--- src/rtl/uart_pkg.sv ---
// Shared UART definitions: FSM state encoding, parity selection constants
// and the baud divisor helper used by transmitter and receiver.
package uart_pkg;

    typedef enum logic [2:0] {
        IDLE,
        START,
        DATA,
        PARITY,
        STOP,
        BREAK
    } state_t;

    localparam int PARITY_NONE = 0;
    localparam int PARITY_ODD  = 1;
    localparam int PARITY_EVEN = 2;

    function automatic int bit_period(input int freq, input int baud);
        return freq / baud;
    endfunction

endpackage

--- src/rtl/uart_baud_gen.sv ---
// Bit-period counter: tick_out is high on the last cycle of every PERIOD-cycle
// window; clear_in holds the count at zero so a window starts on release.
module uart_baud_gen
    import uart_pkg::*;
#(
    parameter int unsigned PERIOD = 10,
    parameter int unsigned WIDTH  = $clog2(PERIOD + 1)
) (
    input  logic clk_in,
    input  logic rst_in,
    input  logic clear_in,
    output logic tick_out
);

    logic [WIDTH-1:0] count;

    if (PERIOD < 2) begin : g_bad_period
        $error("uart_baud_gen: PERIOD must be >= 2");
    end

    assign tick_out = (count == WIDTH'(PERIOD - 1));

    always_ff @(posedge clk_in) begin
        if (rst_in || clear_in) begin
            count <= '0;
        end else if (tick_out) begin
            count <= '0;
        end else begin
            count <= count + WIDTH'(1);
        end
    end

endmodule

--- src/rtl/uart_tx_framed.sv ---
// Framed UART transmitter: DATA_BITS payload LSB first, optional parity,
// 1 or 2 stop bits, one-entry holding register. Define UART_TX_BREAK_EN
// to add the break_in port and line-break generation.
module uart_tx_framed
    import uart_pkg::*;
#(
    parameter int INPUT_CLOCK_FREQ = 100_000_000,
    parameter int BAUD_RATE        = 9600,
    parameter int DATA_BITS        = 8,
    parameter int PARITY           = 0,
    parameter int STOP_BITS        = 1
`ifdef UART_TX_BREAK_EN
    ,
    parameter int BREAK_BITS       = 13
`endif
) (
    input  logic                 clk_in,
    input  logic                 rst_in,
    input  logic [DATA_BITS-1:0] data_in,
    input  logic                 data_valid_in,
`ifdef UART_TX_BREAK_EN
    input  logic                 break_in,
`endif
    output logic                 data_ready_out,
    output logic                 busy_out,
    output logic                 tx_wire_out
);

    localparam int BAUD_BIT_PERIOD = bit_period(INPUT_CLOCK_FREQ, BAUD_RATE);
    localparam int CNT_W           = $clog2(STOP_BITS * BAUD_BIT_PERIOD + 1);
`ifdef UART_TX_BREAK_EN
    localparam int IDX_MAX = (BREAK_BITS > DATA_BITS) ? BREAK_BITS : DATA_BITS;
`else
    localparam int IDX_MAX = DATA_BITS;
`endif
    localparam int IDX_W = $clog2(IDX_MAX + 1);

    if (BAUD_BIT_PERIOD < 2) begin : g_bad_period
        $error("uart_tx_framed: INPUT_CLOCK_FREQ/BAUD_RATE must be >= 2");
    end
    if (DATA_BITS < 5 || DATA_BITS > 9) begin : g_bad_data_bits
        $error("uart_tx_framed: DATA_BITS must be 5..9");
    end
    if (PARITY != PARITY_NONE && PARITY != PARITY_ODD && PARITY != PARITY_EVEN) begin : g_bad_parity
        $error("uart_tx_framed: PARITY must be 0, 1 or 2");
    end
    if (STOP_BITS != 1 && STOP_BITS != 2) begin : g_bad_stop_bits
        $error("uart_tx_framed: STOP_BITS must be 1 or 2");
    end

    state_t               state;
    logic [DATA_BITS-1:0] hold_data;
    logic                 hold_valid;
    logic [DATA_BITS-1:0] shift_reg;
    logic                 parity_bit;
    logic [IDX_W-1:0]     bit_idx;
    logic                 tx_reg;
    logic                 baud_tick;
    logic                 baud_clear;

    function automatic logic frame_parity(input logic [DATA_BITS-1:0] word);
        return (PARITY == PARITY_ODD) ? ~^word : ^word;
    endfunction

    // Counter sits at zero while idle so every frame starts on a full bit period.
    assign baud_clear = (state == IDLE);

    uart_baud_gen #(
        .PERIOD (BAUD_BIT_PERIOD),
        .WIDTH  (CNT_W)
    ) u_baud (
        .clk_in   (clk_in),
        .rst_in   (rst_in),
        .clear_in (baud_clear),
        .tick_out (baud_tick)
    );

    assign data_ready_out = !hold_valid;
    assign busy_out       = (state != IDLE) || hold_valid;
    assign tx_wire_out    = tx_reg;

    always_ff @(posedge clk_in) begin
        if (rst_in) begin
            state      <= IDLE;
            hold_data  <= '0;
            hold_valid <= 1'b0;
            shift_reg  <= '0;
            parity_bit <= 1'b0;
            bit_idx    <= '0;
            tx_reg     <= 1'b1;
        end else begin
            if (data_valid_in && !hold_valid) begin
                hold_data  <= data_in;
                hold_valid <= 1'b1;
            end

            case (state)
                IDLE: begin
`ifdef UART_TX_BREAK_EN
                    if (break_in) begin
                        state   <= BREAK;
                        tx_reg  <= 1'b0;
                        bit_idx <= '0;
                    end else
`endif
                    if (hold_valid) begin
                        shift_reg  <= hold_data;
                        parity_bit <= frame_parity(hold_data);
                        hold_valid <= 1'b0;
                        state      <= START;
                        tx_reg     <= 1'b0;
                    end
                end

                START: begin
                    if (baud_tick) begin
                        state     <= DATA;
                        tx_reg    <= shift_reg[0];
                        shift_reg <= shift_reg >> 1;
                        bit_idx   <= '0;
                    end
                end

                DATA: begin
                    if (baud_tick) begin
                        if (bit_idx == IDX_W'(DATA_BITS - 1)) begin
                            bit_idx <= '0;
                            if (PARITY != PARITY_NONE) begin
                                state  <= uart_pkg::PARITY;
                                tx_reg <= parity_bit;
                            end else begin
                                state  <= STOP;
                                tx_reg <= 1'b1;
                            end
                        end else begin
                            tx_reg    <= shift_reg[0];
                            shift_reg <= shift_reg >> 1;
                            bit_idx   <= bit_idx + IDX_W'(1);
                        end
                    end
                end

                uart_pkg::PARITY: begin
                    if (baud_tick) begin
                        state   <= STOP;
                        tx_reg  <= 1'b1;
                        bit_idx <= '0;
                    end
                end

                STOP: begin
                    if (baud_tick) begin
                        if (bit_idx == IDX_W'(STOP_BITS - 1)) begin
                            // A held word goes straight into its start bit: no idle cycle.
                            if (hold_valid) begin
                                shift_reg  <= hold_data;
                                parity_bit <= frame_parity(hold_data);
                                hold_valid <= 1'b0;
                                state      <= START;
                                tx_reg     <= 1'b0;
                            end else begin
                                state  <= IDLE;
                                tx_reg <= 1'b1;
                            end
                        end else begin
                            bit_idx <= bit_idx + IDX_W'(1);
                        end
                    end
                end

`ifdef UART_TX_BREAK_EN
                BREAK: begin
                    // Low for BREAK_BITS periods, then one high period before IDLE.
                    if (baud_tick) begin
                        if (bit_idx == IDX_W'(BREAK_BITS)) begin
                            state  <= IDLE;
                            tx_reg <= 1'b1;
                        end else begin
                            bit_idx <= bit_idx + IDX_W'(1);
                            if (bit_idx == IDX_W'(BREAK_BITS - 1)) begin
                                tx_reg <= 1'b1;
                            end
                        end
                    end
                end
`endif

                default: begin
                    state  <= IDLE;
                    tx_reg <= 1'b1;
                end
            endcase
        end
    end

endmodule

--- config.mk ---
export PLATFORM = asap7
export DESIGN_NAME = uart_tx_framed
export DESIGN_NICKNAME = d
export VERILOG_FILES = /design/src/rtl/uart_pkg.sv /design/src/rtl/uart_baud_gen.sv /design/src/rtl/uart_tx_framed.sv
export SDC_FILE = /design/constraint.sdc
export NUM_CORES = 1
export LEC_CHECK = 0
export ABC_AREA = 1
export BUFFER_PORTS_ARGS = -buffer_cell BUFx2_ASAP7_75t_R
export CAP_MARGIN = 20
export CORE_MARGIN = 2
export CORE_UTILIZATION = 25
export CORNER = TC
export DETAILED_ROUTE_END_ITERATION = 8
export HOLD_SLACK_MARGIN = 10.0
export PLACE_DENSITY = 0.43
export SYNTH_ARGS = -nofsm -noshare
export SYNTH_HDL_FRONTEND = slang
export SYNTH_SLANG_ARGS = --single-unit
--- constraint.sdc ---
# times in ps, capacitances in fF
create_clock -name clk_in -period 870 [get_ports clk_in]
set_input_delay 217.5 -clock clk_in [delete_from_list [all_inputs] [get_ports clk_in]]
set_output_delay 217.5 -clock clk_in [all_outputs]
set_load 2 [all_outputs]
==> results of run 1 <==
==> logic make-up after synthesis <==
logic type / Yosys count / synth area share
simple gates: 127 / 0.374
compound gates: 65 / 0.204
buf+inv: 53 / 0.0819
flops: 39 / 0.331
xor+xnor: 2 / 0.00933
==> final cells by class <==
class,instances,area share
clock buffers,7,0.0220
clock inverters,1,0.00193
inverters,43,0.0517
multi-input cells,194,0.534
flip-flops and latches,39,0.301
well taps,84,0.0648
repair buffers,13,0.0251
==> final timing paths <==
kind	startpoint	end	slack (ps)	cells after the start
hold reg to reg	bit_idx[3]	bit_idx[3]	54	1
setup / recovery	state[1]	busy_out	406	4
hold / removal	bit_idx[3]	bit_idx[3]	54	1
setup reg to reg	state[1]	state[1]	486	9
==> placed cells by master, fill, tap and decap left out, types with 3 or more instances in the layout <==
| master | synthesis | routed |
|---|---|---|
| NOR2x1 | 43 | 43 |
| INVx1 | 40 | 40 |
| DFFHQNx1 | 39 | 39 |
| NAND2x1 | 35 | 35 |
| AO21x1 | 23 | 23 |
| AOI21x1 | 19 | 19 |
| NAND3x1 | 18 | 18 |
| BUFx2 | 7 | 13 |
| AND3x1 | 11 | 11 |
| OA211x2 | 9 | 9 |
| OAI21x1 | 8 | 8 |
| AND2x2 | 7 | 7 |
| BUFx4 | 0 | 5 |
| INVx3 | 2 | 3 |
| NOR3x1 | 3 | 3 |
| OA21x2 | 3 | 3 |
==> through the flow <==
stage / instance area (um^2) / hold slack, ps / setup WS [ps] / util / power [mW]
5_1_grt: 37.8 / 55.2 / 393 / 0.286 / 0.214
6_report: 37.8 / 54.2 / 406 / 0.286 / 0.205
4_1_cts: 37.8 / 54.3 / 402 / 0.286 / 0.207
3_5_place_dp: 36.9 / 53.8 / 413 / 0.279 / 0.172
2_1_floorplan: 34.4 / 52.2 / 504 / - / 0.165
3_3_place_gp: 36.9 / 54.2 / 414 / 0.279 / 0.172
==> worst reg2reg max path: stages, from the launching register on <==
cell      delay, ps
DFFHQNx1         79
NAND2x2          37
INVx3            17
NOR2x2           44
NOR2x2           28
INVx2            12
OAI21x1          66
NAND3x1          58
AND2x2           31
NOR2x1           10
==> power breakdown <==
| group | internal [mW] | switching, mW | leakage [nW] |
|---|---|---|---|
| Combinational | 0.0313 | 0.0668 | 19.6 |
| Clock | 0.0178 | 0.0186 | 1.12 |
| Sequential | 0.0632 | 0.00679 | 8.64 |
| Total | 0.112 | 0.0922 | 29.3 |
==> per-layer routing <==
metal | wire length (um) | share of wire
M5 | 15 | 0.025
M7 | 0 | 0
M3 | 287 | 0.49
M4 | 23 | 0.039
M2 | 263 | 0.45
M6 | 0 | 0
==> out/qor.yml, run 1 <==
grtUsagem2: 0.0669
yosysMostFrequentCell: "NOR2x1"
die_x_um: 15.7
fmax_ghz: 2.16
synth_top_area_share: 0.331
die_y_um: 15.7
grt_max_degree: 20
cts_tree: "done"
slew_violations: 0
via_count: 2175
layout_min_cycle_time_ps: 464
top_usage_layer: "M2"
use_m3: 0.0616
vias_per_cell: 5.71
final_nets: 307
routed_wl_um: 590
synth_top_area_cell: "DFFHQNx1"
slowest_stage: "DFFHQNx1"
drtAntennaViolNets: 0
crit_type: "reg -> out"
syn2layout_area_growth_pct: 10.0
rows: 42
h-tree-depth: 2
start_util: 0.260
grt_pass1_wl_um: 1000
synth_area_leaders: "DFFHQNx1 33%, NOR2x1 11%, NAND2x1 8.9%, NAND3x1 8.4%, AOI21x1 6.4%"
seq_area_um2: 11.4
die_area_um2: 247
postCtsSetupBuffers: 0
cp.required_ps: 653
routedWlPerCell_um: 1.55
firstDrtPassIters: 3
root_buffer: "BUFx4"
dp_hpwl_um: 451
multi_input_area_um2: 20.2
async_flop_share: 0
rsz0062_at_grt: "false"
setup_viol: 0
ys.flop_type: "DFFHQNx1"
vdd_drop_max_mv: 0.953
route.detailed.drc: 0
synth_fp_nets: 297
hold_path.class: "reg -> reg"
syn-cell-area_um2: 34.4
n_fill_cell: 644
cp_slowest_stage_delay_ps: 79
status: "finished clean"
synth.ff_latch_count: 39
ys_top_cells_by_count: "43 x NOR2x1, 40 x INVx1, 39 x DFFHQNx1"
drive_above_1_share: 0.168
maxSlewHeadroom: 0.367
power.density_nw_per_um2: 5410
cts_sinks: 39
clk_latency_ps: 58
ctsResizeCount: 0
cp_top_family: "simple AND/OR/NAND/NOR gates"
ys_warn_count: 1
drt_iter0_drc: 30
grt-ovfl-total: 0
crit_path_end_kind: "output port"
cts_buffers: 5
final.setup_skew_ps: 5.32
synth.distinct_cells: 28
crit_fanout: 6
hold_viol_final: 0
syn_inst: 286
critPathLaunchType: "flop"
crit_chain: "NAND2x2, NOR2x1, NAND2x1, BUFx2"
avgSynthCellArea_um2: 0.120
worst-path-buf-inv: 1
grt_pass1_vias: 2181
tns_ps: 0
dp.cells: 373
worstPathArrival_ps: 246
gp_congestion: 0.530
postCtsHoldBufs: 0
final.period_utilization: 0.533
worstMarginPinSlew_ps: 203
core_area_um2: 132
ys_seq_area_frac: 0.331
m4_usage: 0.00987
p_leak_nw: 29.3
grt.total_usage: 0.0308
fin_cells: 381
cts.reportedPaths.clkPinSlew_ps: 26
port_buffers: 13
largest_reg_flops: 14
maxCapViolations: 0
cts_buffer_depth: 2
boundaryPins: 14
antenna_cells: 0
Note: power is estimated with default switching activity, not from simulation.
==> run 2, diff against run 1 <==
PLACE_DENSITY = 0.44   (was 0.43)
clock period = 425 ps   (was 870 ps; I/O delays follow)
==> run 2 against run 1 <==
Clock-buffer cell count down 1. Combinational power rose by 110%. Highest routed layer unchanged. Critical endpoint unchanged. Sequential cell count unchanged.
==> out/qor.yml, run 2 (synthesized netlist as in run 1, its figures left out) <==
gp_congestion: 0.522  # -1.4%
worst-r2r-cell-count: 10  # +1
cp.required_ps: 319  # -334 ps
route.m4.wl_um: 23  # unchanged
die_area_um2: 247  # unchanged
ff2ff_setup_slack_ps: 80  # -406 ps
postCtsSetupBuffers: 0  # unchanged
core_area_um2: 132  # unchanged
status: "finished clean"
vdd_drop_max_mv: 2.48  # +160%
fmax_ghz: 2.82
worstPathArrival_ps: 248  # +2 ps
crit_path_end_kind: "output port"
port_buffers: 13  # unchanged
setup_viol: 0  # unchanged
start_util: 0.260  # unchanged
grt_max_degree: 19  # -5.0%
p_leak_nw: 30.1  # +2.5%
r2r-start: "state[1]"
critPathLaunchType: "flop"
drive_above_1_share: 0.177  # +0.00832
slew_violations: 0  # unchanged
largest_reg_flops: 14  # unchanged
via_count: 2127  # -2.2%
maxSlewHeadroom: 0.520  # +0.154
maxCapViolations: 0  # unchanged
root_buffer: "BUFx4"
crit_type: "reg -> out"
final_nets: 310  # +0.98%
drt_iter0_drc: 23  # -23%
power.density_nw_per_um2: 11400  # +110%
hold_end: "bit_idx[3]"
antenna_cells: 0  # unchanged
m2_length_um: 297  # +13%
hold_path.class: "reg -> reg"
final.setup_skew_ps: 3.08  # -2.23 ps
whs_path_depth: 1  # unchanged
route.detailed.drc: 0  # unchanged
cts_buffer_depth: 2  # unchanged
h-tree-depth: 2  # unchanged
final_util: 0.289  # +0.00342
grt_pass1_wl_um: 1020  # +1.8%
worstMarginPinSlew_ps: 154  # -49.1 ps
cts_buffers: 5  # unchanged
finalPower_mw: 0.435  # +110%
n_fill_cell: 636  # -1.2%
die_x_um: 15.7  # unchanged
firstDrtPassIters: 4  # +1
boundaryPins: 14  # unchanged
clk_latency_ps: 57  # about the same
cts_tree: "done"
grt.total_usage: 0.0317  # +0.000853
grt-ovfl-total: 0  # unchanged
syn2layout_area_growth_pct: 11.3
hold_viol_final: 0  # unchanged
dp_hpwl_um: 467  # +3.6%
layout_commonest_cell: "NOR2x1"
tns_ps: 0  # unchanged
ctsResizeCount: 0  # unchanged
routed_wl_um: 602  # +2.0%
vias_per_cell: 5.54  # -3.0%
postCtsHoldBufs: 0  # unchanged
die_y_um: 15.7  # unchanged
rsz0062_at_grt: "false"
rows: 42  # unchanged
hold_path_startpoint: "bit_idx[3]"
final_cell_mix: "43 x NOR2x1, 40 x INVx1, 39 x DFFHQNx1, 35 x NAND2x1, 23 x AO21x1"
cts_sinks: 39  # unchanged
final.period_utilization: 0.834
startpoint: "state[2]"
drtAntennaViolNets: 0  # unchanged
wl_m3_um: 265  # -7.7%
reg2reg_to: "state[2]"
layout_min_cycle_time_ps: 354
cts.reportedPaths.clkPinSlew_ps: 26  # about the same
crit_fanout: 8  # +2
grt_pass1_vias: 2038  # -6.6%
routedWlPerCell_um: 1.57  # +1.2%
-- run 2: cell count changes in the layout (fill, tap and decap cells not counted), sizes merged --
cell / previous run / this run
INV: 44 / 45
BUF: 20 / 22
-- run 2: final cells by class --
type	instances	area, um^2	share of cell area
inverter	43	1.95	0.0511
multi-input combinational	194	20.2	0.527
clock inverter	2	0.146	0.00381
sequential	39	11.4	0.297
tap	84	2.45	0.0640
timing repair buffer	16	1.21	0.0316
clock buffer	6	0.948	0.0248
-- run 2: worst max-delay path by stage --
stage | endpoint | depth (start not counted)
after floorplan | shift_reg[6] | 9
after global placement | state[0] | 10
after CTS | busy_out | 4
after detailed placement | state[2] | 10
after global routing | busy_out | 4
final | busy_out | 4
-- run 2: power breakdown --
part | total (mW) | switching [mW] | leakage (nW) | internal [mW]
registers | 0.144 | 0.0141 | 8.64 | 0.129
logic | 0.204 | 0.136 | 20.0 | 0.0680
clock network | 0.0870 | 0.0404 | 1.47 | 0.0466
-- run 2: layer usage --
layer / GRT usage / vias up / part of all wire
M1: - / 947 / -
M2: 0.0798 / 1126 / 0.49
M3: 0.0537 / 39 / 0.44
M4: 0.00971 / 15 / 0.038
M5: 0.0118 / 0 / 0.027
M6: 0 / 0 / 0
M7: 0 / - / 0
-- run 2: worst max-delay path, stage by stage (launching register included) --
cell	delay [ps]
DFFHQNx1	85
INVx3	30
NOR2x1	25
NAND2x1	21
BUFx2	28
-- run 2: through the flow --
step                      setup slack [ps]  cell area, um^2  instances  hold WS [ps]
final                                 70.6             38.3        384          53.5
after global routing                  58.1             38.3        384          55.3
after CTS                             67.7             38.3        384          54.3
after detailed placement              84.3             37.2        376          54.7
after global placement                88.5             37.2        376          54.4
after floorplan                        126             34.4        286          52.2
==> run 3, diff against run 2 <==
clock period = 290 ps   (was 425 ps; I/O delays follow)
==> run 3 against run 2 <==
Cell count is 5.5% higher. Critical path depth stayed put. Die area stayed put. Total power is 58% higher. Non-clock buffer count is 21 higher. Via count is 8.7% higher. Clock skew hardly changed. Clock-buffer cell count is 1 higher. Sequential power is 43% higher. Utilization is 1.5 points higher. Routed wire length is 2.8% higher. Hold slack worse by 16 ps. Critical endpoint unchanged. Largest power group unchanged.
==> out/qor.yml, run 3 (synthesized netlist as in run 1, its figures left out) <==
wl_m3_um: 290  # +9.4%
highest_layer: "M5"
crit_path_end_kind: "output port"
layout_commonest_cell: "NOR2x1"
final_util: 0.304  # +0.0151
finalPower_mw: 0.688  # +58%
final_nets: 331  # +6.8%
worstMarginPinSlew_ps: 142  # -11.1 ps
cts_tree: "done"
hold_path_startpoint: "rst_in"
gp_congestion: 0.525  # +0.46%
maxSlewHeadroom: 0.555  # +0.0348
crit_type: "reg -> out"
hold_path.class: "in -> reg"
final.setup_skew_ps: 3.12  # +0.0366 ps
maxCapViolations: 0  # unchanged
routedWlPerCell_um: 1.53  # -2.5%
syn2layout_area_growth_pct: 17.1
boundaryPins: 14  # unchanged
via_count: 2313  # +8.7%
slew_violations: 0  # unchanged
finish.instance_area_um2: 40.3  # +5.2%
grt-ovfl-total: 0  # unchanged
whs_ps: 37.5  # -16.0 ps
m2_length_um: 273  # -8.1%
cts_sinks: 39  # unchanged
drtAntennaViolNets: 0  # unchanged
rows: 42  # unchanged
final.period_utilization: 0.969
fmax_ghz: 3.56
port_buffers: 13  # unchanged
hold_viol_final: 0  # unchanged
whs_path_depth: 2  # +1
cts.reportedPaths.clkPinSlew_ps: 24  # -2 ps
cts_buffers: 5  # unchanged
r2r-start: "state[0]"
worst-r2r-cell-count: 9  # -1
drive_above_1_share: 0.240  # +0.0632
critPathLaunchType: "flop"
root_buffer: "BUFx4"
route.detailed.drc: 0  # unchanged
placed_area_um2: 38.3  # +3.2%
cp.required_ps: 218  # -101 ps
h-tree-depth: 2  # unchanged
die_area_um2: 247  # unchanged
die_y_um: 15.7  # unchanged
cts_buffer_depth: 2  # unchanged
startpoint: "state[1]"
vdd_drop_max_mv: 3.36  # +36%
grt_pass1_vias: 2205  # +8.2%
largest_reg_flops: 14  # unchanged
layout_min_cycle_time_ps: 281
rsz0062_at_grt: "true"
status: "finished clean"
power.density_nw_per_um2: 17100  # +50%
core_area_um2: 132  # unchanged
grt_max_degree: 18  # -1
dp_hpwl_um: 466  # -0.36%
drt_iter0_drc: 10  # -57%
antenna_cells: 0  # unchanged
vias_per_cell: 5.71  # +3.1%
seq_area_um2: 11.4  # +0.38%
worstPathArrival_ps: 209  # -40 ps
routed_wl_um: 619  # +2.8%
crit_fanout: 3  # -5
grt_pass1_wl_um: 1000  # -1.7%
setup_viol: 0  # unchanged
final_cell_mix: "43 x NOR2x1, 40 x INVx1, 36 x DFFHQNx1, 35 x NAND2x1, 23 x AO21x1"
n_fill_cell: 639  # +0.47%
die_x_um: 15.7  # unchanged
postCtsHoldBufs: 0  # unchanged
start_util: 0.260  # unchanged
p_leak_nw: 34.0  # +13%
multi_input_area_um2: 20.2  # unchanged
grt.total_usage: 0.0312  # -0.000488
clk_latency_ps: 56  # about the same
route.m4.wl_um: 33  # +43%
firstDrtPassIters: 2  # -2
[run 3: changes by cell type in the layout (fill, tap and decap cells not counted), moves of 2 or more]
cell and change:
BUFx3 +19, DFFHQNx1 -3, DFFHQNx2 +3, BUFx6f +2
[run 3: worst paths after layout]
check	endpoint	slack [ps]
worst max-delay path	busy_out	9
worst min-delay path	bit_idx[1]	38
worst max register to register	shift_reg[6]	11
worst min register to register	bit_idx[3]	54
[run 3: layout make-up]
type	count	area share
Timing Repair Buffer	37	0.0833
Clock buffer	7	0.0206
Multi-Input combinational cell	194	0.501
Inverter	43	0.0485
Tap cell	84	0.0608
Clock inverter	1	0.00181
Sequential cell	39	0.284
[run 3: metrics by stage]
step / setup slack, ps / setup TNS, ps / std cells
after global placement: 4.21 / 0 / 388
after detailed placement: 0.0392 / 0 / 388
after floorplan: -5.28 / -10.6 / 286
after global routing: -2.85 / -3.78 / 405
after CTS: -0.262 / -0.262 / 400
final: 8.87 / 0 / 405
[run 3: per-layer routing]
metal	track usage	vias to the layer above
M1	-	989
M2	0.0711	1253
M3	0.0578	57
M4	0.00987	14
M5	0.0136	0
M6	0	0
M7	0	-
[run 3: critical path: stages, from the launching register on]
cell      delay, ps
DFFHQNx2         68
NAND2x2          19
NOR2x1           18
NAND2x1          22
BUFx3            25
[run 3: where the power goes]
group          internal, mW  switching (mW)
sequential            0.191          0.0149
clock                0.0533          0.0546
combinational         0.154           0.220
total                 0.398           0.290
[run 3: what timing repair did]
item	4_1_cts	5_1_grt
setup buffers	4	4
endpoints found under the setup margin	1	9
pin swaps	1	1
cloned	0	1
resized for setup	3	4
